This run uses the ASAP7 PDK with modified .lib files. The gates' delay, capacitance and power values were changed, so the results differ from those of the original ASAP7. The other PDK files (.lef, .gds, wire RC) are unchanged.

### config.mk
export PLATFORM = asap7
export DESIGN_NAME = cfg_reg_target
export DESIGN_NICKNAME = d
export VERILOG_FILES = /design/src/rtl/cfg_bus_pkg.sv /design/src/rtl/cfg_reg_cell.sv /design/src/rtl/cfg_reg_target.sv
export SDC_FILE = /design/constraint.sdc
export NUM_CORES = 1
export LEC_CHECK = 0
export ABC_AREA = 1
export BUFFER_PORTS_ARGS = -buffer_cell BUFx2_ASAP7_75t_R
export CAP_MARGIN = 5
export CORE_UTILIZATION = 50
export CORNER = WC
export CTS_CLUSTER_SIZE = 12
export DETAILED_ROUTE_END_ITERATION = 8
export GPL_TIMING_DRIVEN = 0
export PLACE_DENSITY = 0.73
export SLEW_MARGIN = 20
export SYNTH_ARGS = -nofsm -noshare
export SYNTH_HDL_FRONTEND = slang
export SYNTH_SLANG_ARGS = --single-unit
export WC_NLDM_LIB_FILES = /design/modified/asap7sc7p5t_AO_RVT_SS_nldm_211120.lib /design/modified/asap7sc7p5t_INVBUF_RVT_SS_nldm_220122.lib /design/modified/asap7sc7p5t_OA_RVT_SS_nldm_211120.lib /design/modified/asap7sc7p5t_SIMPLE_RVT_SS_nldm_211120.lib /design/modified/asap7sc7p5t_SEQ_RVT_SS_nldm_220123.lib
### constraint.sdc
# times in ps, capacitances in fF
create_clock -name CLK -period 300 [get_ports CLK]
set_input_delay 60 -clock CLK [delete_from_list [all_inputs] [get_ports CLK]]
set_output_delay 60 -clock CLK [all_outputs]
set_load 2 [all_outputs]
### src/rtl/cfg_bus_pkg.sv
// +------------------------------------------------------------------+
// | cfg_bus_pkg: constants and helpers shared by both ends of the    |
// | configuration bus.                                    rev 1.0    |
// +------------------------------------------------------------------+
`default_nettype none

package cfg_bus_pkg;

  localparam int unsigned CFG_ADDR_W = 3;
  localparam int unsigned CFG_DATA_W = 32;

  localparam logic RESP_OK        = 1'b0;
  localparam logic RESP_ERR_RANGE = 1'b1;

  typedef enum logic {
    REQ_RD = 1'b0,
    REQ_WR = 1'b1
  } req_kind_e;

  // Register indices are dense from zero, so anything at or past the count is unmapped.
  function automatic logic addr_in_range(input logic [31:0] addr, input int unsigned nregs);
    return addr < nregs;
  endfunction

endpackage

`default_nettype wire

### src/rtl/cfg_reg_cell.sv
// +------------------------------------------------------------------+
// | cfg_reg_cell: one configuration register with reset value and    |
// | registered update pulse.                              rev 1.0    |
// +------------------------------------------------------------------+
`default_nettype none

module cfg_reg_cell
  import cfg_bus_pkg::*;
#(
  parameter int unsigned WIDTH = CFG_DATA_W,
  parameter logic [WIDTH-1:0] INIT = '0
) (
  input  logic             CLK,
  input  logic             RST,
  input  logic             we,
  input  logic [WIDTH-1:0] wdata,
  output logic [WIDTH-1:0] q,
  output logic             upd
);

  // The pulse follows every write, including ones that leave the value unchanged.
  always_ff @(posedge CLK) begin
    if (RST) begin
      q   <= INIT;
      upd <= 1'b0;
    end else begin
      upd <= we;
      if (we) begin
        q <= wdata;
      end
    end
  end

endmodule

`default_nettype wire

### src/rtl/cfg_reg_target.sv
// +------------------------------------------------------------------+
// | cfg_reg_target: valid/ready register bank target with one-entry  |
// | response stage and flat configuration outputs.        rev 1.0    |
// +------------------------------------------------------------------+
`default_nettype none

module cfg_reg_target
  import cfg_bus_pkg::*;
#(
  parameter int unsigned NREGS  = 8,
  parameter int unsigned ADDR_W = CFG_ADDR_W,
  parameter int unsigned DATA_W = CFG_DATA_W,
  parameter logic [NREGS*DATA_W-1:0] INIT = '0
) (
  input  logic                    CLK,
  input  logic                    RST,
  input  logic                    REQ_VALID,
  output logic                    REQ_READY,
  input  logic                    REQ_WRITE,
  input  logic [ADDR_W-1:0]       REQ_ADDR,
  input  logic [DATA_W-1:0]       REQ_DATA,
  output logic                    RESP_VALID,
  input  logic                    RESP_READY,
  output logic [DATA_W-1:0]       RESP_DATA,
  output logic                    RESP_ERR,
  output logic [NREGS*DATA_W-1:0] CFG_OUT,
  output logic [NREGS-1:0]        CFG_UPD
);

  logic              fire;
  logic              in_range;
  logic [NREGS-1:0]  wr_en;
  logic [DATA_W-1:0] rd_data;
  logic [DATA_W-1:0] reg_q [NREGS];

  logic              resp_valid_q;
  logic [DATA_W-1:0] resp_data_q;
  logic              resp_err_q;

  // Ready depends only on the response stage, never on the request fields.
  assign REQ_READY = !RST && (!resp_valid_q || RESP_READY);
  assign fire      = REQ_VALID && REQ_READY;
  assign in_range  = addr_in_range(32'(REQ_ADDR), NREGS);

  generate
    for (genvar i = 0; i < NREGS; i++) begin : g_reg
      assign wr_en[i] = fire && (REQ_WRITE == REQ_WR) && (REQ_ADDR == ADDR_W'(i));

      cfg_reg_cell #(
        .WIDTH (DATA_W),
        .INIT  (INIT[i*DATA_W +: DATA_W])
      ) u_cell (
        .CLK   (CLK),
        .RST   (RST),
        .we    (wr_en[i]),
        .wdata (REQ_DATA),
        .q     (reg_q[i]),
        .upd   (CFG_UPD[i])
      );

      assign CFG_OUT[i*DATA_W +: DATA_W] = reg_q[i];
    end
  endgenerate

  // Unmapped addresses match no index and fall through to zero.
  always_comb begin
    rd_data = '0;
    for (int i = 0; i < NREGS; i++) begin
      if (REQ_ADDR == ADDR_W'(i)) begin
        rd_data = reg_q[i];
      end
    end
  end

  always_ff @(posedge CLK) begin
    if (RST) begin
      resp_valid_q <= 1'b0;
      resp_data_q  <= '0;
      resp_err_q   <= RESP_OK;
    end else if (fire) begin
      resp_valid_q <= 1'b1;
      resp_err_q   <= in_range ? RESP_OK : RESP_ERR_RANGE;
      resp_data_q  <= (in_range && (REQ_WRITE == REQ_RD)) ? rd_data : '0;
    end else if (RESP_READY) begin
      resp_valid_q <= 1'b0;
    end
  end

  assign RESP_VALID = resp_valid_q;
  assign RESP_DATA  = resp_data_q;
  assign RESP_ERR   = resp_err_q;

endmodule

`default_nettype wire
### asap7_excerpts/config.mk
# From asap7/config.mk (excerpt)
# The design's config.mk overrides what is set with ?=.
export DONT_USE_CELLS          = *x1p*_ASAP7* *xp*_ASAP7*
export DONT_USE_CELLS          += SDF* ICG*
export PLACE_DENSITY ?= 0.60
export MIN_ROUTING_LAYER       ?= M2
export MIN_CLK_ROUTING_LAYER   ?= M4
export MAX_ROUTING_LAYER       ?= M7
### asap7_excerpts/tech.lef
# From asap7/lef/asap7_tech_1x_201209.lef (excerpt)
LAYER M1
  TYPE ROUTING ;
  DIRECTION VERTICAL ;
  PITCH 0.036 ;
  WIDTH 0.018 ;
END M1
LAYER M2
  TYPE ROUTING ;
  DIRECTION HORIZONTAL ;
  WIDTH 0.018 ;
  PITCH 0.045 0.036 ;
END M2
LAYER M3
  TYPE ROUTING ;
  DIRECTION VERTICAL ;
  PITCH 0.036 ;
  WIDTH 0.018 ;
END M3
LAYER M4
  TYPE ROUTING ;
  DIRECTION HORIZONTAL ;
  PITCH 0.048 ;
  WIDTH 0.024 ;
END M4
LAYER M5
  TYPE ROUTING ;
  DIRECTION VERTICAL ;
  PITCH 0.048 ;
  WIDTH 0.024 ;
END M5
LAYER M6
  TYPE ROUTING ;
  DIRECTION HORIZONTAL ;
  PITCH 0.064 ;
  WIDTH 0.032 ;
END M6
LAYER M7
  TYPE ROUTING ;
  DIRECTION VERTICAL ;
  PITCH 0.064 ;
  WIDTH 0.032 ;
  TYPE ROUTING ;
  DIRECTION VERTICAL ;
END M7
# From asap7/lef/asap7sc7p5t_28_R_1x_220121a.lef (excerpt)
SITE asap7sc7p5t
  CLASS CORE ;
  SIZE 0.054 BY 0.270 ;
END asap7sc7p5t
### asap7_excerpts/setRC.tcl
# From asap7/setRC.tcl (excerpt)
# kohm/um and fF/um, for estimates until the routed wires are extracted.
set_layer_rc -layer M2 -resistance 4.62311E-02 -capacitance 1.84542E-01
set_layer_rc -layer M3 -resistance 3.63251E-02 -capacitance 1.53955E-01
set_layer_rc -layer M4 -resistance 2.03083E-02 -capacitance 1.89434E-01
set_layer_rc -layer M5 -resistance 1.93005E-02 -capacitance 1.71593E-01
set_layer_rc -layer M6 -resistance 1.18619E-02 -capacitance 1.76146E-01
set_layer_rc -layer M7 -resistance 1.25311E-02 -capacitance 1.47030E-01
set_wire_rc -signal -resistance 3.23151E-02 -capacitance 1.73323E-01
set_wire_rc -clock -resistance 5.13971E-02 -capacitance 1.44549E-01
### asap7_excerpts/modified/cells.lib
/* modified .lib: these are not the original PDK's values */
/* An excerpt, not the whole library; the values are the modified ones that the flow read. It holds,
   for a selection of cell families, the type with the most instances after synthesis (run 1). Some
   cells of the worst setup path after synthesis (run 1) are included. Delay tables are given for
   some arcs of that path, cut to the rows and columns near its slews and loads. Further tables are
   examples, with their first few index points only. Units and nominal conditions, the same in each
   file, are given once. Everything else is left out. */
/* /design/modified/asap7sc7p5t_AO_RVT_SS_nldm_211120.lib (modified) */
library (asap7sc7p5t_AO_RVT_SS_nldm_211120) {
  delay_model : table_lookup;
  capacitive_load_unit (1,ff);
  leakage_power_unit : "1pW";
  time_unit : "1ps";
  voltage_unit : "1V";
  input_threshold_pct_fall : 50;
  input_threshold_pct_rise : 50;
  nom_voltage : 0.63;
  output_threshold_pct_fall : 50;
  output_threshold_pct_rise : 50;
  slew_lower_threshold_pct_fall : 10;
  slew_lower_threshold_pct_rise : 10;
  slew_upper_threshold_pct_fall : 90;
  slew_upper_threshold_pct_rise : 90;
  lu_table_template (delay_template_7x7_x1) {
    variable_1 : input_net_transition;
    variable_2 : total_output_net_capacitance;
  }
  cell (AOI211x1_ASAP7_75t_R) {
    area : 0.17496;
    leakage_power () {
      value : 2416.82;
    }
    pin (Y) {
      direction : output;
      function : "(!A1 * !B * !C) + (!A2 * !B * !C)";
      timing () {
        related_pin : "A1";
        timing_sense : negative_unate;
        timing_type : combinational;
        cell_rise (delay_template_7x7_x1) {
          index_1 ("5, 10, 20");
          index_2 ("0.72, 1.44, 2.88");
          values ( \
            "16.1048, 21.7278, 32.9264", \
            "17.2462, 22.8737, 34.0802", \
            "19.0602, 24.7228, 35.9362" \
          );
        }
      }
    }
    pin (A1) {
      direction : input;
      capacitance : 0.669443;
    }
    pin (A2) {
      direction : input;
      capacitance : 0.741719;
    }
    pin (B) {
      direction : input;
      capacitance : 0.721702;
    }
    pin (C) {
      direction : input;
      capacitance : 0.79588;
    }
  }
}
/* /design/modified/asap7sc7p5t_INVBUF_RVT_SS_nldm_220122.lib (modified) */
library (asap7sc7p5t_INVBUF_RVT_SS_nldm_211120) {
  lu_table_template (delay_template_7x7_x1) {
    variable_1 : input_net_transition;
    variable_2 : total_output_net_capacitance;
  }
  power_lut_template (power_template_7x7_x1) {
    variable_1 : input_transition_time;
    variable_2 : total_output_net_capacitance;
  }
  cell (BUFx12f_ASAP7_75t_R) {
    area : 0.26244;
    pin (Y) {
      direction : output;
      function : "A";
      timing () {
        related_pin : "A";
        timing_sense : positive_unate;
        timing_type : combinational;
        cell_rise (delay_template_7x7_x1) {
          index_1 ("5, 10, 20");
          index_2 ("11.52, 23.04");
          values ( \
            "20.1331, 25.755", \
            "21.6753, 27.2938", \
            "24.6009, 30.2388" \
          );
        }
      }
    }
    pin (A) {
      direction : input;
      capacitance : 2.08876;
    }
  }
  cell (BUFx2_ASAP7_75t_R) {
    area : 0.0729;
    leakage_power () {
      value : 1885.9;
    }
    pin (Y) {
      direction : output;
      function : "A";
    }
    pin (A) {
      direction : input;
      capacitance : 0.48624;
    }
  }
  cell (INVx1_ASAP7_75t_R) {
    area : 0.04374;
    leakage_power () {
      value : 544.512;
    }
    pin (Y) {
      direction : output;
      function : "!A";
      internal_power () {
        related_pin : "A";
        rise_power (power_template_7x7_x1) {
          index_1 ("5, 10");
          index_2 ("0.72, 1.44, 2.88");
          values ( \
            "0.0958784, 0.0973585, 0.0984107", \
            "0.0931376, 0.0952473, 0.0964876" \
          );
        }
      }
    }
    pin (A) {
      direction : input;
      capacitance : 0.54404;
    }
  }
  cell (INVx6_ASAP7_75t_R) {
    area : 0.11664;
    pin (Y) {
      direction : output;
      function : "!A";
      timing () {
        related_pin : "A";
        timing_sense : negative_unate;
        timing_type : combinational;
        cell_rise (delay_template_7x7_x1) {
          index_1 ("20, 40, 80");
          index_2 ("5.76, 11.52, 23.04");
          values ( \
            "9.1957, 12.6849, 19.6992", \
            "12.2553, 16.8192, 23.9244", \
            "16.1669, 22.6166, 31.9232" \
          );
        }
      }
    }
    pin (A) {
      direction : input;
      capacitance : 3.038;
    }
  }
}
/* /design/modified/asap7sc7p5t_OA_RVT_SS_nldm_211120.lib (modified) */
library (asap7sc7p5t_OA_RVT_SS_nldm_211120) {
  lu_table_template (delay_template_7x7_x1) {
    variable_1 : input_net_transition;
    variable_2 : total_output_net_capacitance;
  }
  cell (OA21x2_ASAP7_75t_R) {
    area : 0.10206;
    leakage_power () {
      value : 2944.9;
    }
    pin (Y) {
      direction : output;
      function : "(A1 * B) + (A2 * B)";
      timing () {
        related_pin : "A1";
        timing_sense : positive_unate;
        timing_type : combinational;
        cell_rise (delay_template_7x7_x1) {
          index_1 ("5, 10");
          index_2 ("1.44, 2.88, 5.76");
          values ( \
            "25.9697, 30.9596, 39.6689", \
            "27.2864, 32.2832, 40.9953" \
          );
        }
      }
    }
    pin (A1) {
      direction : input;
      capacitance : 0.487355;
    }
    pin (A2) {
      direction : input;
      capacitance : 0.515778;
    }
    pin (B) {
      direction : input;
      capacitance : 0.505028;
    }
  }
}
/* /design/modified/asap7sc7p5t_SIMPLE_RVT_SS_nldm_211120.lib (modified) */
library (asap7sc7p5t_SIMPLE_RVT_SS_nldm_211120) {
  lu_table_template (delay_template_7x7_x1) {
    variable_1 : input_net_transition;
    variable_2 : total_output_net_capacitance;
  }
  power_lut_template (power_template_7x7_x1) {
    variable_1 : input_transition_time;
    variable_2 : total_output_net_capacitance;
  }
  cell (AND2x4_ASAP7_75t_R) {
    area : 0.1458;
    leakage_power () {
      value : 6414.03;
    }
    pin (Y) {
      direction : output;
      function : "(A * B)";
      timing () {
        related_pin : "B";
        timing_sense : positive_unate;
        timing_type : combinational;
        cell_fall (delay_template_7x7_x1) {
          index_1 ("10, 20");
          index_2 ("5.76, 11.52");
          values ( \
            "28.1038, 34.7208", \
            "31.1148, 37.7488" \
          );
        }
      }
    }
    pin (A) {
      direction : input;
      capacitance : 0.971869;
    }
    pin (B) {
      direction : input;
      capacitance : 0.93317;
    }
  }
  cell (NAND2x2_ASAP7_75t_R) {
    area : 0.1458;
    leakage_power () {
      value : 2692.52;
    }
    pin (Y) {
      direction : output;
      function : "(!A) + (!B)";
      timing () {
        related_pin : "B";
        timing_sense : negative_unate;
        timing_type : combinational;
        cell_rise (delay_template_7x7_x1) {
          index_1 ("5, 10, 20, 40");
          index_2 ("11.52, 23.04");
          values ( \
            "34.1183, 61.8366", \
            "35.4079, 63.1453", \
            "38.0898, 65.847", \
            "43.5524, 71.2799" \
          );
        }
      }
    }
    pin (A) {
      direction : input;
      capacitance : 1.93452;
    }
    pin (B) {
      direction : input;
      capacitance : 2.06383;
    }
  }
  cell (NOR2x2_ASAP7_75t_R) {
    area : 0.1458;
    leakage_power () {
      value : 2813.26;
    }
    pin (Y) {
      direction : output;
      function : "(!A * !B)";
      timing () {
        related_pin : "A";
        timing_sense : negative_unate;
        timing_type : combinational;
        cell_rise (delay_template_7x7_x1) {
          index_1 ("10, 20, 40");
          index_2 ("1.44, 2.88");
          values ( \
            "8.63419, 11.2692", \
            "10.1873, 12.8393", \
            "12.2808, 15.4136" \
          );
        }
      }
      internal_power () {
        related_pin : "B";
        rise_power (power_template_7x7_x1) {
          index_1 ("5, 10");
          index_2 ("1.44, 2.88, 5.76");
          values ( \
            "0.296847, 0.300951, 0.303757", \
            "0.291672, 0.297403, 0.301935" \
          );
        }
      }
    }
    pin (A) {
      direction : input;
      capacitance : 1.4481;
    }
    pin (B) {
      direction : input;
      capacitance : 1.54178;
    }
  }
  cell (TIELOx1_ASAP7_75t_R) {
    area : 0.04374;
    leakage_power () {
      value : 1.64456;
    }
    pin (L) {
      direction : output;
      function : "0";
    }
  }
}
/* /design/modified/asap7sc7p5t_SEQ_RVT_SS_nldm_220123.lib (modified) */
library (asap7sc7p5t_SEQ_RVT_SS_nldm_220123) {
  lu_table_template (delay_template_7x7) {
    variable_1 : input_net_transition;
    variable_2 : total_output_net_capacitance;
  }
  power_lut_template (passive_power_template_7x1) {
    variable_1 : input_transition_time;
  }
  cell (DFFHQNx1_ASAP7_75t_R) {
    area : 0.2916;
    leakage_power () {
      value : 5289.04;
    }
    pin (QN) {
      direction : output;
      function : "IQN";
      timing () {
        related_pin : "CLK";
        timing_sense : non_unate;
        timing_type : rising_edge;
        cell_fall (delay_template_7x7) {
          index_1 ("5, 10");
          index_2 ("1.44, 2.88");
          values ( \
            "61.0287, 71.3602", \
            "62.4575, 72.7994" \
          );
        }
      }
    }
    pin (CLK) {
      direction : input;
      capacitance : 0.35731;
      internal_power () {
        when : "(!D * !QN)";
        fall_power (passive_power_template_7x1) {
          index_1 ("5, 10, 20");
          values ( \
            "0.32945, 0.327915, 0.324924" \
          );
        }
      }
    }
    pin (D) {
      direction : input;
      capacitance : 0.419781;
    }
    ff (IQN,IQNN) {
      clocked_on : "CLK";
      next_state : "!D";
    }
  }
}
The following results are with the modified .lib, not the original.
Cells and area after synthesis (run 1), for the excerpt's cell types
{"cell_type": "NOR2x2", "n": 482, "total_area_um2": 70.276}
{"cell_type": "INVx1", "n": 433, "total_area_um2": 18.939}
{"cell_type": "DFFHQNx1", "n": 297, "total_area_um2": 86.605}
{"cell_type": "BUFx2", "n": 80, "total_area_um2": 5.832}
{"cell_type": "BUFx12f", "n": 48, "total_area_um2": 12.597}
{"cell_type": "AOI211x1", "n": 32, "total_area_um2": 5.599}
{"cell_type": "INVx6", "n": 8, "total_area_um2": 0.933}
{"cell_type": "NAND2x2", "n": 3, "total_area_um2": 0.437}
{"cell_type": "AND2x4", "n": 1, "total_area_um2": 0.146}
{"cell_type": "OA21x2", "n": 1, "total_area_um2": 0.102}
{"cell_type": "TIELOx1", "n": 1, "total_area_um2": 0.044}
{"cell_type": "types not in the excerpt (7)", "n": 861, "total_area_um2": 132.503}
{"cell_type": "total", "n": 2247, "total_area_um2": 334.013}

Cell delays on the worst setup path before layout (run 1)
Ideal clock, no wire load.
{"block": "synth_path_start", "path_kind": "register to register", "launch_clk_at_ps": 0.0}
{"cell_type": "DFFHQNx1", "pins": "CLK to QN", "edges": "rise to fall", "input_slew_ps": 0.0, "fanout": 2, "output_load_fF": 1.99, "cell_delay_ps": 63.6}
{"cell_type": "NOR2x2", "pins": "A to Y", "edges": "fall to rise", "input_slew_ps": 36.2, "fanout": 2, "output_load_fF": 2.02, "cell_delay_ps": 13.1}
{"cell_type": "NOR2x2", "pins": "B to Y", "edges": "rise to fall", "input_slew_ps": 14.2, "fanout": 2, "output_load_fF": 2.93, "cell_delay_ps": 9.7}
{"cell_type": "AND2x4", "pins": "B to Y", "edges": "fall to fall", "input_slew_ps": 12.4, "fanout": 7, "output_load_fF": 6.04, "cell_delay_ps": 29.1}
{"cell_type": "NAND2x2", "pins": "B to Y", "edges": "fall to rise", "input_slew_ps": 19.0, "fanout": 8, "output_load_fF": 12.33, "cell_delay_ps": 39.8}
{"cell_type": "NOR2x2", "pins": "B to Y", "edges": "rise to fall", "input_slew_ps": 73.7, "fanout": 7, "output_load_fF": 11.59, "cell_delay_ps": 34.3}
{"cell_type": "INVx6", "pins": "A to Y", "edges": "fall to rise", "input_slew_ps": 40.0, "fanout": 5, "output_load_fF": 7.80, "cell_delay_ps": 13.9}
{"cell_type": "BUFx12f", "pins": "A to Y", "edges": "rise to rise", "input_slew_ps": 16.4, "fanout": 10, "output_load_fF": 15.42, "cell_delay_ps": 25.5}
{"cell_type": "NOR2x2", "pins": "B to Y", "edges": "rise to fall", "input_slew_ps": 21.0, "fanout": 1, "output_load_fF": 2.00, "cell_delay_ps": 9.7}
{"cell_type": "NOR3x2", "pins": "A to Y", "edges": "fall to rise", "input_slew_ps": 14.6, "fanout": 1, "output_load_fF": 0.42, "cell_delay_ps": 7.3}
{"block": "synth_path_end", "arrival_ps": 246.0, "required_time_ps": 277.3, "setup_slack_ps": 31.3}

The following results are with the modified .lib, not the original.
==> flow_metrics.env, run 1 <==
export IMPL_yosysTopAreaCell="DFFHQNx1"
export IMPL_worst_slack_ps=4.036
export IMPL_ioPinCount=339
export IMPL_syn_area_per_cell_um2=0.1486
export IMPL_status="finished clean"
export IMPL_start_kind="flip-flop"
export IMPL_period_share_pct=98.65
export IMPL_cts_max_level=1
export IMPL_total_leakage_power_nw=5944
export IMPL_cts_max_path_buffers=3
export IMPL_async_flop_share_pct=0
export IMPL_overflow=0
export IMPL_critPathKind="flip-flop to flip-flop"
export IMPL_die_h_um=27.85
export IMPL_endpoint_kind="flip-flop"
export IMPL_path_clk_slew_ps=14
export IMPL_yosysMostFrequentCell="NOR2x2"
export IMPL_final_antenna_net_count=0
export IMPL_crit_fanout=10
export IMPL_dieArea_um2=775.4
export IMPL_finalInstanceArea_um2=377.3
export IMPL_final_cells=2884
export IMPL_tightest_slew_ps=189.6
export IMPL_setup_violations_final=0
export IMPL_die_w_um=27.85
export IMPL_ys_seq_elements=297
export IMPL_powerDensity_mw_per_mm2=4530
export IMPL_path_delay_family="simple AND/OR/NAND/NOR gates"
export IMPL_synthFlopType="DFFHQNx1"
export IMPL_hold_path_class="input pin to flip-flop"
export IMPL_first_pass_iters=4
export IMPL_vias=19270
export IMPL_clock_latency_ps=112
export IMPL_pre_cts_ws_ps=-20.56
export IMPL_fin_crit_ps=296.0
export IMPL_crit_slowest_cell="DFFHQNx1"
export IMPL_syn_inst=2247
export IMPL_yosys_area_share_xor_xnor_pct=0
export IMPL_fin_skew_ps=12.89
export IMPL_hpwlAfterDp_mm=6.305
export IMPL_cpMostUsedCell="NOR2x2"
export IMPL_cp_arrival_ps=387
export IMPL_seq_area_frac_synth_pct=25.93
export IMPL_grt_busiest_layer="M2"
export IMPL_placed_cells=2788
export IMPL_drt_iter0_markers=240
export IMPL_synth_top_area_share_pct=25.93
export IMPL_grt_use_total_pct=12.75
export IMPL_grt_util_m2_pct=29.47
export IMPL_num_rows=95
export IMPL_relSlewSlack_pct=40.74
export IMPL_synth_comb_area_leader="simple AND/OR/NAND/NOR gates"
export IMPL_m4_usage_pct=3.372
export IMPL_drive_above_1_share_pct=49.28
export IMPL_antenna_cells=0
export IMPL_slew_violations=0
export IMPL_io_buffers=303
export IMPL_synth_area_um2=334.0
export IMPL_coreArea_um2=662.1
export IMPL_place_gp_congestion=0.5785
export IMPL_areaGrowthSynthToFinish_pct=12.97
export IMPL_grt_max_degree=14
export IMPL_design_power_total_w=0.001709
export IMPL_timing_final_hold_violations=0
export IMPL_fin_nets=2686
export IMPL_initial_utilization_pct=50.45
export IMPL_synthTopCellsByArea="DFFHQNx1 (26%), NOR2x2 (21%), NOR3x2 (21%)"
export IMPL_routed_via_density=6.680
export IMPL_synth_fa_ha_area_share_pct=0
export IMPL_setup_tns_ps=0
export IMPL_grt_use_m3_pct=26.88
export IMPL_worst_path_largest_cell_delay_ps=67
export IMPL_grt_pass1_vias=18380
export IMPL_post_drt_wl_per_cell_um=2.857
export IMPL_synth_nets=2287
export IMPL_crit_chain="NOR2x2 -> NOR2x2 -> AND2x4 -> NAND2x2 -> BUFx6f -> NOR2x2 -> BUFx3 -> BUFx12f -> NOR2x2 -> NOR3x2"
export IMPL_grt_pass1_wl_mm=11.75
export IMPL_cap_viol_max_count=0
export IMPL_fmax_ghz=3.379
export IMPL_wl_mm=8.241
export IMPL_cts_buffers=28
export IMPL_yosysWarnings=1
export IMPL_clockRootBuffer="BUFx8"
export IMPL_drcViolationCount=0
export IMPL_fillers=3261
export IMPL_path_buf_inv=3
export IMPL_place_area_um2=363.0
export IMPL_critPathRequiredTime_ps=391
export IMPL_numClockSinks=297
export IMPL_synthSimpleGateAreaFrac_pct=59.84
export IMPL_synth_compound_area_share_pct=1.707
export IMPL_cts_tree="built"
export IMPL_synth_common_cells="NOR2x2 (482), NOR2x1 (463), INVx1 (433), DFFHQNx1 (297), NOR3x2 (240)"
export IMPL_irDropWorstVdd_mv=3.862
export IMPL_yosysUniqueCellTypes=18
==> state kept, by name, indices dropped and copies added, names as in the netlist <==
register and cells:
g.u_cell.q 256, RESP_DATA 32, g.u_cell.upd 8, RESP_VALID 1
==> layout by cell type, fill, tap and decap left out <==
| cell | Yosys | final |
|---|---|---|
| BUFx12f | 48 | 48 |
| BUFx3 | 35 | 48 |
| INVx3 | 1 | 1 |
| NAND2x1 | 1 | 1 |
| NOR2x2 | 482 | 482 |
| NOR2x1 | 463 | 463 |
| AOI211x1 | 32 | 32 |
| NOR3x1 | 115 | 115 |
| BUFx6f | 0 | 5 |
| AND2x4 | 1 | 1 |
| BUFx8 | 0 | 3 |
| INVx1 | 433 | 433 |
| BUFx16f | 0 | 26 |
| TIELOx1 | 1 | 1 |
| DFFHQNx1 | 297 | 297 |
| INVx6 | 8 | 8 |
| OA21x2 | 1 | 1 |
| NAND2x2 | 3 | 3 |
| NOR3x2 | 240 | 240 |
| INVx2 | 6 | 6 |
| BUFx2 | 80 | 432 |
==> stage by stage <==
stage / hold WS, ps / util, %
CTS: 0.08089 / 56.87
global route: 0.2303 / 56.99
detailed placement: 67.13 / 54.83
floorplan: 64.87 / -
global placement: 66.76 / 54.83
finish: 5.247 / 56.99
==> worst register-to-register path, delay by kind of cell, from the launching register on <==
kind / cells / stage delay [ps]
buffers and inverters: 3 / 78
and+or+nand+nor: 7 / 132
DFF: 1 / 67
==> layout make-up <==
class | count | area (um^2) | area share [%]
Tie cell | 1 | 0.04374 | 0.01159
Buffer | 163 | 21.51 | 5.699
Tap cell | 238 | 6.940 | 1.839
Sequential cell | 297 | 86.61 | 22.95
Inverter | 448 | 20.30 | 5.378
Clock buffer | 30 | 9.010 | 2.388
Multi-Input combinational cell | 1338 | 205.6 | 54.48
Timing Repair Buffer | 369 | 27.37 | 7.252
==> routing by layer <==
layer  vias to the layer above  wire, um
M1                        7113         -
M2                       10900      3088
M3                        1037      4101
M4                         217       811
M5                           0       240
M6                           0         0
M7                           -         0
==> where the power goes <==
part	internal, W	leakage, nW	switching, W	total, W
clock	0.000432	197	0.000320	0.000752
sequential	0.000695	1260	0.00000615	0.000702
combinational	0.0000718	4490	0.000179	0.000255
==> repair_timing <==
action	CTS	global route
endpoints found under the hold margin	257	3
resized for setup	0	1
pin swaps	4	4
hold buffers	49	1
setup buffers	8	8
endpoints found under the setup margin	180	138
==> logic make-up (layout without fill, tap and decap cells) <==
logic type      Yosys count  after routing
other cells               1              1
flops                   297            297
compound gates           33             33
simple gates           1305           1305
buf+inv                 611           1010
==> path summary, 6_finish.rpt <==
check,cells past startpoint,from,slack (ps),to
setup reg to reg,10,RESP_VALID,4,g_reg[0].u_cell.q[4]
setup / recovery,10,RESP_VALID,4,g_reg[0].u_cell.q[4]
hold / removal,4,REQ_DATA[25],5,g_reg[2].u_cell.q[25]
hold reg to reg,3,RESP_DATA[31],67,RESP_DATA[31]
No activity file was read; power rests on OpenSTA's default activity.
==> run 2: changes to the inputs <==
- CORE_UTILIZATION: 50 -> 51
- PLACE_DENSITY: 0.73 -> 0.74
The following results are with the modified .lib, not the original.
==> run 2 against run 1 <==
Clock power barely moved. Total power fell by 0.21%. Final cell count rose by 0.14%. Global-route usage up 0.074 points. Sequential cell count did not move. Critical path type unchanged. Largest cell class unchanged. Highest routed layer unchanged.
==> flow_metrics.env, run 2 (same netlist as run 1, synthesis figures left out) <==
export IMPL_status="finished clean"
export IMPL_wl_mm=8.095
export IMPL_cap_viol_max_count=0
export IMPL_grt_pass1_wl_mm=11.77
export IMPL_p_sw_w=0.0005017
export IMPL_fin_util_pct=58.27
export IMPL_cts_max_path_buffers=3
export IMPL_place_area_um2=363.0
export IMPL_drt_iter0_markers=139
export IMPL_fillers=3182
export IMPL_place_gp_congestion=0.5798
export IMPL_largest_reg_flops=256
export IMPL_die_w_um=27.59
export IMPL_wl_m2_mm=3.070
export IMPL_seq_area_um2=86.61
export IMPL_tightest_slew_ps=175.8
export IMPL_antenna_cells=0
export IMPL_start_kind="flip-flop"
export IMPL_fin_nets=2692
export IMPL_ioPinCount=339
export IMPL_clockRootBuffer="BUFx8"
export IMPL_areaGrowthSynthToFinish_pct=13.10
export IMPL_hold_slack_ps=5.040
export IMPL_fmax_ghz=3.430
export IMPL_critPathRequiredTime_ps=385
export IMPL_fin_skew_ps=10.48
export IMPL_regMostFlops="g.u_cell.q"
export IMPL_wl_m3_mm=3.963
export IMPL_vias=19280
export IMPL_pwr_share_seq_pct=41.2
export IMPL_endpoint_kind="flip-flop"
export IMPL_hpwlAfterDp_mm=6.261
export IMPL_numClockSinks=297
export IMPL_setup_violations_final=0
export IMPL_num_rows=94
export IMPL_critPathKind="flip-flop to flip-flop"
export IMPL_total_leakage_power_nw=5959
export IMPL_drive_above_1_share_pct=49.40
export IMPL_crit_chain="NOR2x2 -> NOR2x2 -> AND2x4 -> NAND2x2 -> BUFx6f -> NOR2x2 -> INVx6 -> BUFx12f -> NOR2x2 -> NOR3x2"
export IMPL_overflow=0
export IMPL_final_cell_mix="NOR2x2 (482), NOR2x1 (463), INVx1 (433), BUFx2 (428), DFFHQNx1 (297)"
export IMPL_rsz0062_at_grt="true"
export IMPL_cts_max_level=1
export IMPL_internal_power_w=0.001198
export IMPL_coreArea_um2=648.3
export IMPL_fin_crit_ps=291.6
export IMPL_die_h_um=27.59
export IMPL_irDropWorstVdd_mv=3.841
export IMPL_clock_latency_ps=110
export IMPL_initial_utilization_pct=51.52
export IMPL_p_sw_share_pct=29.41
export IMPL_final_antenna_net_count=0
export IMPL_hold_path_class="input pin to flip-flop"
export IMPL_routed_via_density=6.674
export IMPL_finalInstanceArea_um2=377.8
export IMPL_slew_violations=0
export IMPL_cp_arrival_ps=377
export IMPL_multiInputGateArea_um2=205.6
export IMPL_cts_buffers=28
export IMPL_clock_power_share_pct=43.9
export IMPL_m4_length_um=772
export IMPL_cts_tree="built"
export IMPL_path_clk_slew_ps=14
export IMPL_first_pass_iters=4
export IMPL_final_common_cell="NOR2x2"
export IMPL_crit_slowest_cell="DFFHQNx1"
export IMPL_powerDensity_mw_per_mm2=4515
export IMPL_cpMostUsedCell="NOR2x2"
export IMPL_worst_path_largest_cell_delay_ps=68
export IMPL_post_drt_wl_per_cell_um=2.803
export IMPL_grt_max_degree=14
export IMPL_relSlewSlack_pct=45.05
export IMPL_period_share_pct=97.19
export IMPL_dieArea_um2=761.3
export IMPL_io_buffers=303
export IMPL_timing_final_hold_violations=0
export IMPL_grt_pass1_vias=18680
export IMPL_grt_use_total_pct=12.83
export IMPL_drcViolationCount=0
export IMPL_combPwrFrac_pct=14.9
export IMPL_crit_fanout=10
run 2: cell count changes in the layout (fill, tap and decap cells not counted):
| cell | previous run | this run |
|---|---|---|
| BUFx3 | 48 | 60 |
| BUFx2 | 432 | 428 |
| BUFx6f | 5 | 3 |
run 2: worst paths after layout:
| kind | start | end | slack (ps) | cells past startpoint |
|---|---|---|---|---|
| setup reg to reg | RESP_VALID | g_reg[1].u_cell.q[20] | 8 | 10 |
| setup / recovery | RESP_VALID | g_reg[1].u_cell.q[20] | 8 | 10 |
| hold / removal | REQ_DATA[22] | g_reg[0].u_cell.q[22] | 5 | 4 |
| hold reg to reg | g_reg[7].u_cell.q[13] | g_reg[7].u_cell.q[13] | 67 | 3 |
run 2: final cells by class:
class / instances / area share [%]
Tie cell: 1 / 0.01158
Tap cell: 236 / 1.822
Timing Repair Buffer: 375 / 7.364
Multi-Input combinational cell: 1338 / 54.42
Sequential cell: 297 / 22.93
Clock buffer: 30 / 2.385
Buffer: 163 / 5.697
Inverter: 448 / 5.373
run 2: worst max-delay path, delay by kind of cell (launching register included):
kind          cells  cell delay (ps)
simple gates      7              117
flops             1               68
buf+inv           3               66
run 2: power by group through the flow:
stage / clock (W) / sequential [W] / combinational (W)
2_1_floorplan: 0 / 0.000716 / 0.000195
4_1_cts: 0.000754 / 0.000702 / 0.000254
5_1_grt: 0.000784 / 0.000702 / 0.000264
6_report: 0.000749 / 0.000702 / 0.000255
3_3_place_gp: 0 / 0.000717 / 0.000243
3_5_place_dp: 0 / 0.000717 / 0.000245
run 2: what timing repair did:
action | 4_1_cts | 5_1_grt
pin swaps | 2 | 8
hold buffers | 47 | 0
endpoints found under the hold margin | 257 | 0
resized for setup | 0 | 2
setup buffers | 8 | 17
endpoints found under the setup margin | 211 | 131
run 2: metal layers:
| metal | up-vias | share of wire (%) | track usage, % |
|---|---|---|---|
| M7 | - | 0 | 0 |
| M6 | 0 | 0 | 0 |
| M5 | 0 | 3.6 | 2.652 |
| M4 | 228 | 9.5 | 3.373 |
| M3 | 1075 | 49 | 26.59 |
| M2 | 10850 | 38 | 29.72 |
| M1 | 7127 | - | - |
run 2: per-stage QoR:
step	setup TNS, ps	setup slack [ps]	power (W)	cells
after floorplan	0	31.32	0.0009111	2247
after global placement	-3196	-24.47	0.0009603	2786
after detailed placement	-3697	-26.47	0.0009625	2786
after CTS	0	3.076	0.001711	2871
after global routing	-38.35	-4.845	0.001750	2888
final	0	8.427	0.001706	2888
==> run 3: changes to the inputs <==
- SYNTH_HIERARCHICAL: default -> 1
- SYNTH_MINIMUM_KEEP_SIZE: default -> 0
The following results are with the modified .lib, not the original.
==> run 3 against run 2 <==
Routed wire length up 2.3%. Clock power about the same. First-iteration DRC count up 47%. Worst setup slack better by 0.60 ps. Critical path depth down 1. Largest power group unchanged. Critical path type unchanged.
==> flow_metrics.env, run 3 <==
export IMPL_final_cell_mix="INVx1 (642), NOR2x1 (518), BUFx2 (389), NOR3x1 (306), DFFHQNx1 (297)"
export IMPL_largest_reg_flops=256
export IMPL_synth_top_area_share_pct=25.08
export IMPL_clockRootBuffer="BUFx8"
export IMPL_endpoint_kind="flip-flop"
export IMPL_regMostFlops="g.u_cell/q"
export IMPL_cts_max_level=1
export IMPL_yosysTopAreaCell="DFFHQNx1"
export IMPL_io_buffers=332
export IMPL_reg2reg_slack_ps=9
export IMPL_antenna_cells=0
export IMPL_hold_slack_ps=5.041
export IMPL_m4_length_um=831
export IMPL_timing_final_hold_violations=0
export IMPL_wl_mm=8.282
export IMPL_coreArea_um2=673.2
export IMPL_finalInstanceArea_um2=388.4
export IMPL_powerDensity_mw_per_mm2=4438
export IMPL_slew_violations=0
export IMPL_relSlewSlack_pct=65.60
export IMPL_seq_area_frac_synth_pct=25.08
export IMPL_yosysWarnings=40
export IMPL_wl_m2_mm=3.060
export IMPL_start_kind="flip-flop"
export IMPL_syn_inst=2445
export IMPL_cap_viol_max_count=0
export IMPL_pwr_share_seq_pct=40.6
export IMPL_crit_slowest_cell="DFFHQNx1"
export IMPL_multiInputGateArea_um2=203.6
export IMPL_critPathLaunch="RESP_VALID"
export IMPL_wl_m3_mm=4.135
export IMPL_critPathKind="flip-flop to flip-flop"
export IMPL_synthFlopType="DFFHQNx1"
export IMPL_p_sw_w=0.0005159
export IMPL_combPwrFrac_pct=15.9
export IMPL_period_share_pct=96.99
export IMPL_grt_use_total_pct=12.55
export IMPL_yosysUniqueCellTypes=21
export IMPL_die_h_um=28.02
export IMPL_fillers=3261
export IMPL_synth_nets=2485
export IMPL_async_flop_share_pct=0
export IMPL_ys_seq_elements=297
export IMPL_path_clk_slew_ps=15
export IMPL_synthTopCellsByArea="DFFHQNx1 (25%), NOR3x2 (20%), NOR3x1 (14%)"
export IMPL_fin_nets=2885
export IMPL_synth_area_um2=345.3
export IMPL_status="finished clean"
export IMPL_first_pass_iters=4
export IMPL_syn_area_per_cell_um2=0.1412
export IMPL_fin_crit_ps=291.0
export IMPL_worst_slack_ps=9.032
export IMPL_place_area_um2=376.6
export IMPL_drive_above_1_share_pct=37.72
export IMPL_irDropWorstVdd_mv=4.961
export IMPL_post_drt_wl_per_cell_um=2.684
export IMPL_pre_cts_ws_ps=-36.99
export IMPL_final_common_cell="INVx1"
export IMPL_total_leakage_power_nw=6017
export IMPL_numClockSinks=297
export IMPL_drt_iter0_markers=204
export IMPL_num_rows=96
export IMPL_tightest_slew_ps=110.1
export IMPL_synth_common_cells="INVx1 (642), NOR2x1 (518), NOR3x1 (306), DFFHQNx1 (297), NOR2x2 (253)"
export IMPL_place_gp_congestion=0.6073
export IMPL_yosysMostFrequentCell="INVx1"
export IMPL_areaGrowthSynthToFinish_pct=12.49
export IMPL_clock_latency_ps=110
export IMPL_routed_via_density=6.578
export IMPL_grt_pass1_vias=19560
export IMPL_ioPinCount=339
export IMPL_cp_arrival_ps=378
export IMPL_overflow=0
export IMPL_fin_skew_ps=13.15
export IMPL_p_sw_share_pct=29.93
export IMPL_crit_fanout=10
export IMPL_fmax_ghz=3.437
export IMPL_internal_power_w=0.001202
export IMPL_hp_start="REQ_DATA[31]"
export IMPL_initial_utilization_pct=51.29
export IMPL_cts_tree="built"
export IMPL_fin_util_pct=57.70
export IMPL_grt_pass1_wl_mm=12.00
export IMPL_r2r_start="RESP_VALID"
export IMPL_crit_chain="NOR2x1 -> NOR2x2 -> AND2x6 -> AND3x1 -> BUFx12f -> BUFx12f -> NOR2x1 -> NOR3x2 -> BUFx2"
export IMPL_clock_power_share_pct=43.5
export IMPL_cts_max_path_buffers=3
export IMPL_setup_violations_final=0
export IMPL_grt_max_degree=15
export IMPL_drcViolationCount=0
export IMPL_hold_path_class="input pin to flip-flop"
export IMPL_seq_area_um2=86.61
export IMPL_dieArea_um2=785.1
export IMPL_hpwlAfterDp_mm=6.736
export IMPL_rsz0062_at_grt="true"
export IMPL_final_antenna_net_count=0
export IMPL_cts_buffers=28
export IMPL_worst_path_largest_cell_delay_ps=63
export IMPL_critPathRequiredTime_ps=387
export IMPL_die_w_um=28.02
export IMPL_vias=20300
## run 3: cell types whose count changed in the layout (fill, tap and decap cells not counted), sizes merged
cell    previous run  this run
INV              448       656
NOR3             355       546
NOR2             945       771
AOI211            32         0
BUF              568       550
AND2               1        14
AND3               0         4
AND4               0         4
NAND2              4         1
## run 3: final timing paths
path                                         endpoint  cells after the start
worst max-delay path             g_reg[7].u_cell/q[0]                      9
worst min-delay path            g_reg[0].u_cell/q[31]                      4
worst max register to register   g_reg[7].u_cell/q[0]                      9
worst min register to register  g_reg[0].u_cell/q[29]                      3
## run 3: through the flow
step	power [W]	setup TNS [ps]	std cells
floorplan	0.0009010	0	2445
global placement	0.0009780	-5632	3018
detailed placement	0.0009809	-5914	3018
CTS	0.001726	0	3084
global route	0.001770	-1.457	3086
finish	0.001724	0	3086
## run 3: area by class of cell
type	count	area share [%]
flip-flops and latches	297	22.30
repair buffers	370	6.951
inverters	656	7.721
well taps	241	1.809
tie cells	1	0.01126
clock buffers	30	2.320
multi-input cells	1341	52.42
plain buffers	150	6.467
## run 3: layer usage
layer | vias to the layer above | track usage [%] | share of wire [%]
M1 | 7652 | - | -
M2 | 11300 | 28.57 | 37
M3 | 1126 | 26.43 | 50
M4 | 227 | 3.788 | 10
M5 | 0 | 2.064 | 3.1
M6 | 0 | 0 | 0
M7 | - | 0 | 0
## run 3: cells by family after synthesis
| group | share of synthesized area (%) |
|---|---|
| buffers and inverters | 15.99 |
| and+or+nand+nor | 58.89 |
| DFF | 25.08 |
| other | 0.01267 |
| AOI/OAI and AO/OA | 0.02956 |
## run 3: critical path, delay by kind of cell (launching register included)
| family | cells | cell delay (ps) |
|---|---|---|
| buf+inv | 3 | 71 |
| flops | 1 | 63 |
| simple gates | 6 | 125 |
## run 3: repair_timing
| action | 4_1_cts | 5_1_grt |
|---|---|---|
| pin swaps | 1 | 2 |
| hold buffers | 37 | 0 |
| resized for setup | 0 | 3 |
| setup endpoints to repair | 223 | 32 |
| setup buffers | 0 | 1 |
| gates cloned | 0 | 1 |
| endpoints found under the hold margin | 253 | 0 |
## run 3: power by group through the flow
stage	Sequential (W)	Clock [W]	Combinational [W]
floorplan	0.000714	0	0.000187
global placement	0.000714	0	0.000264
detailed placement	0.000714	0	0.000267
CTS	0.000699	0.000754	0.000273
global route	0.000699	0.000787	0.000284
finish	0.000699	0.000750	0.000274
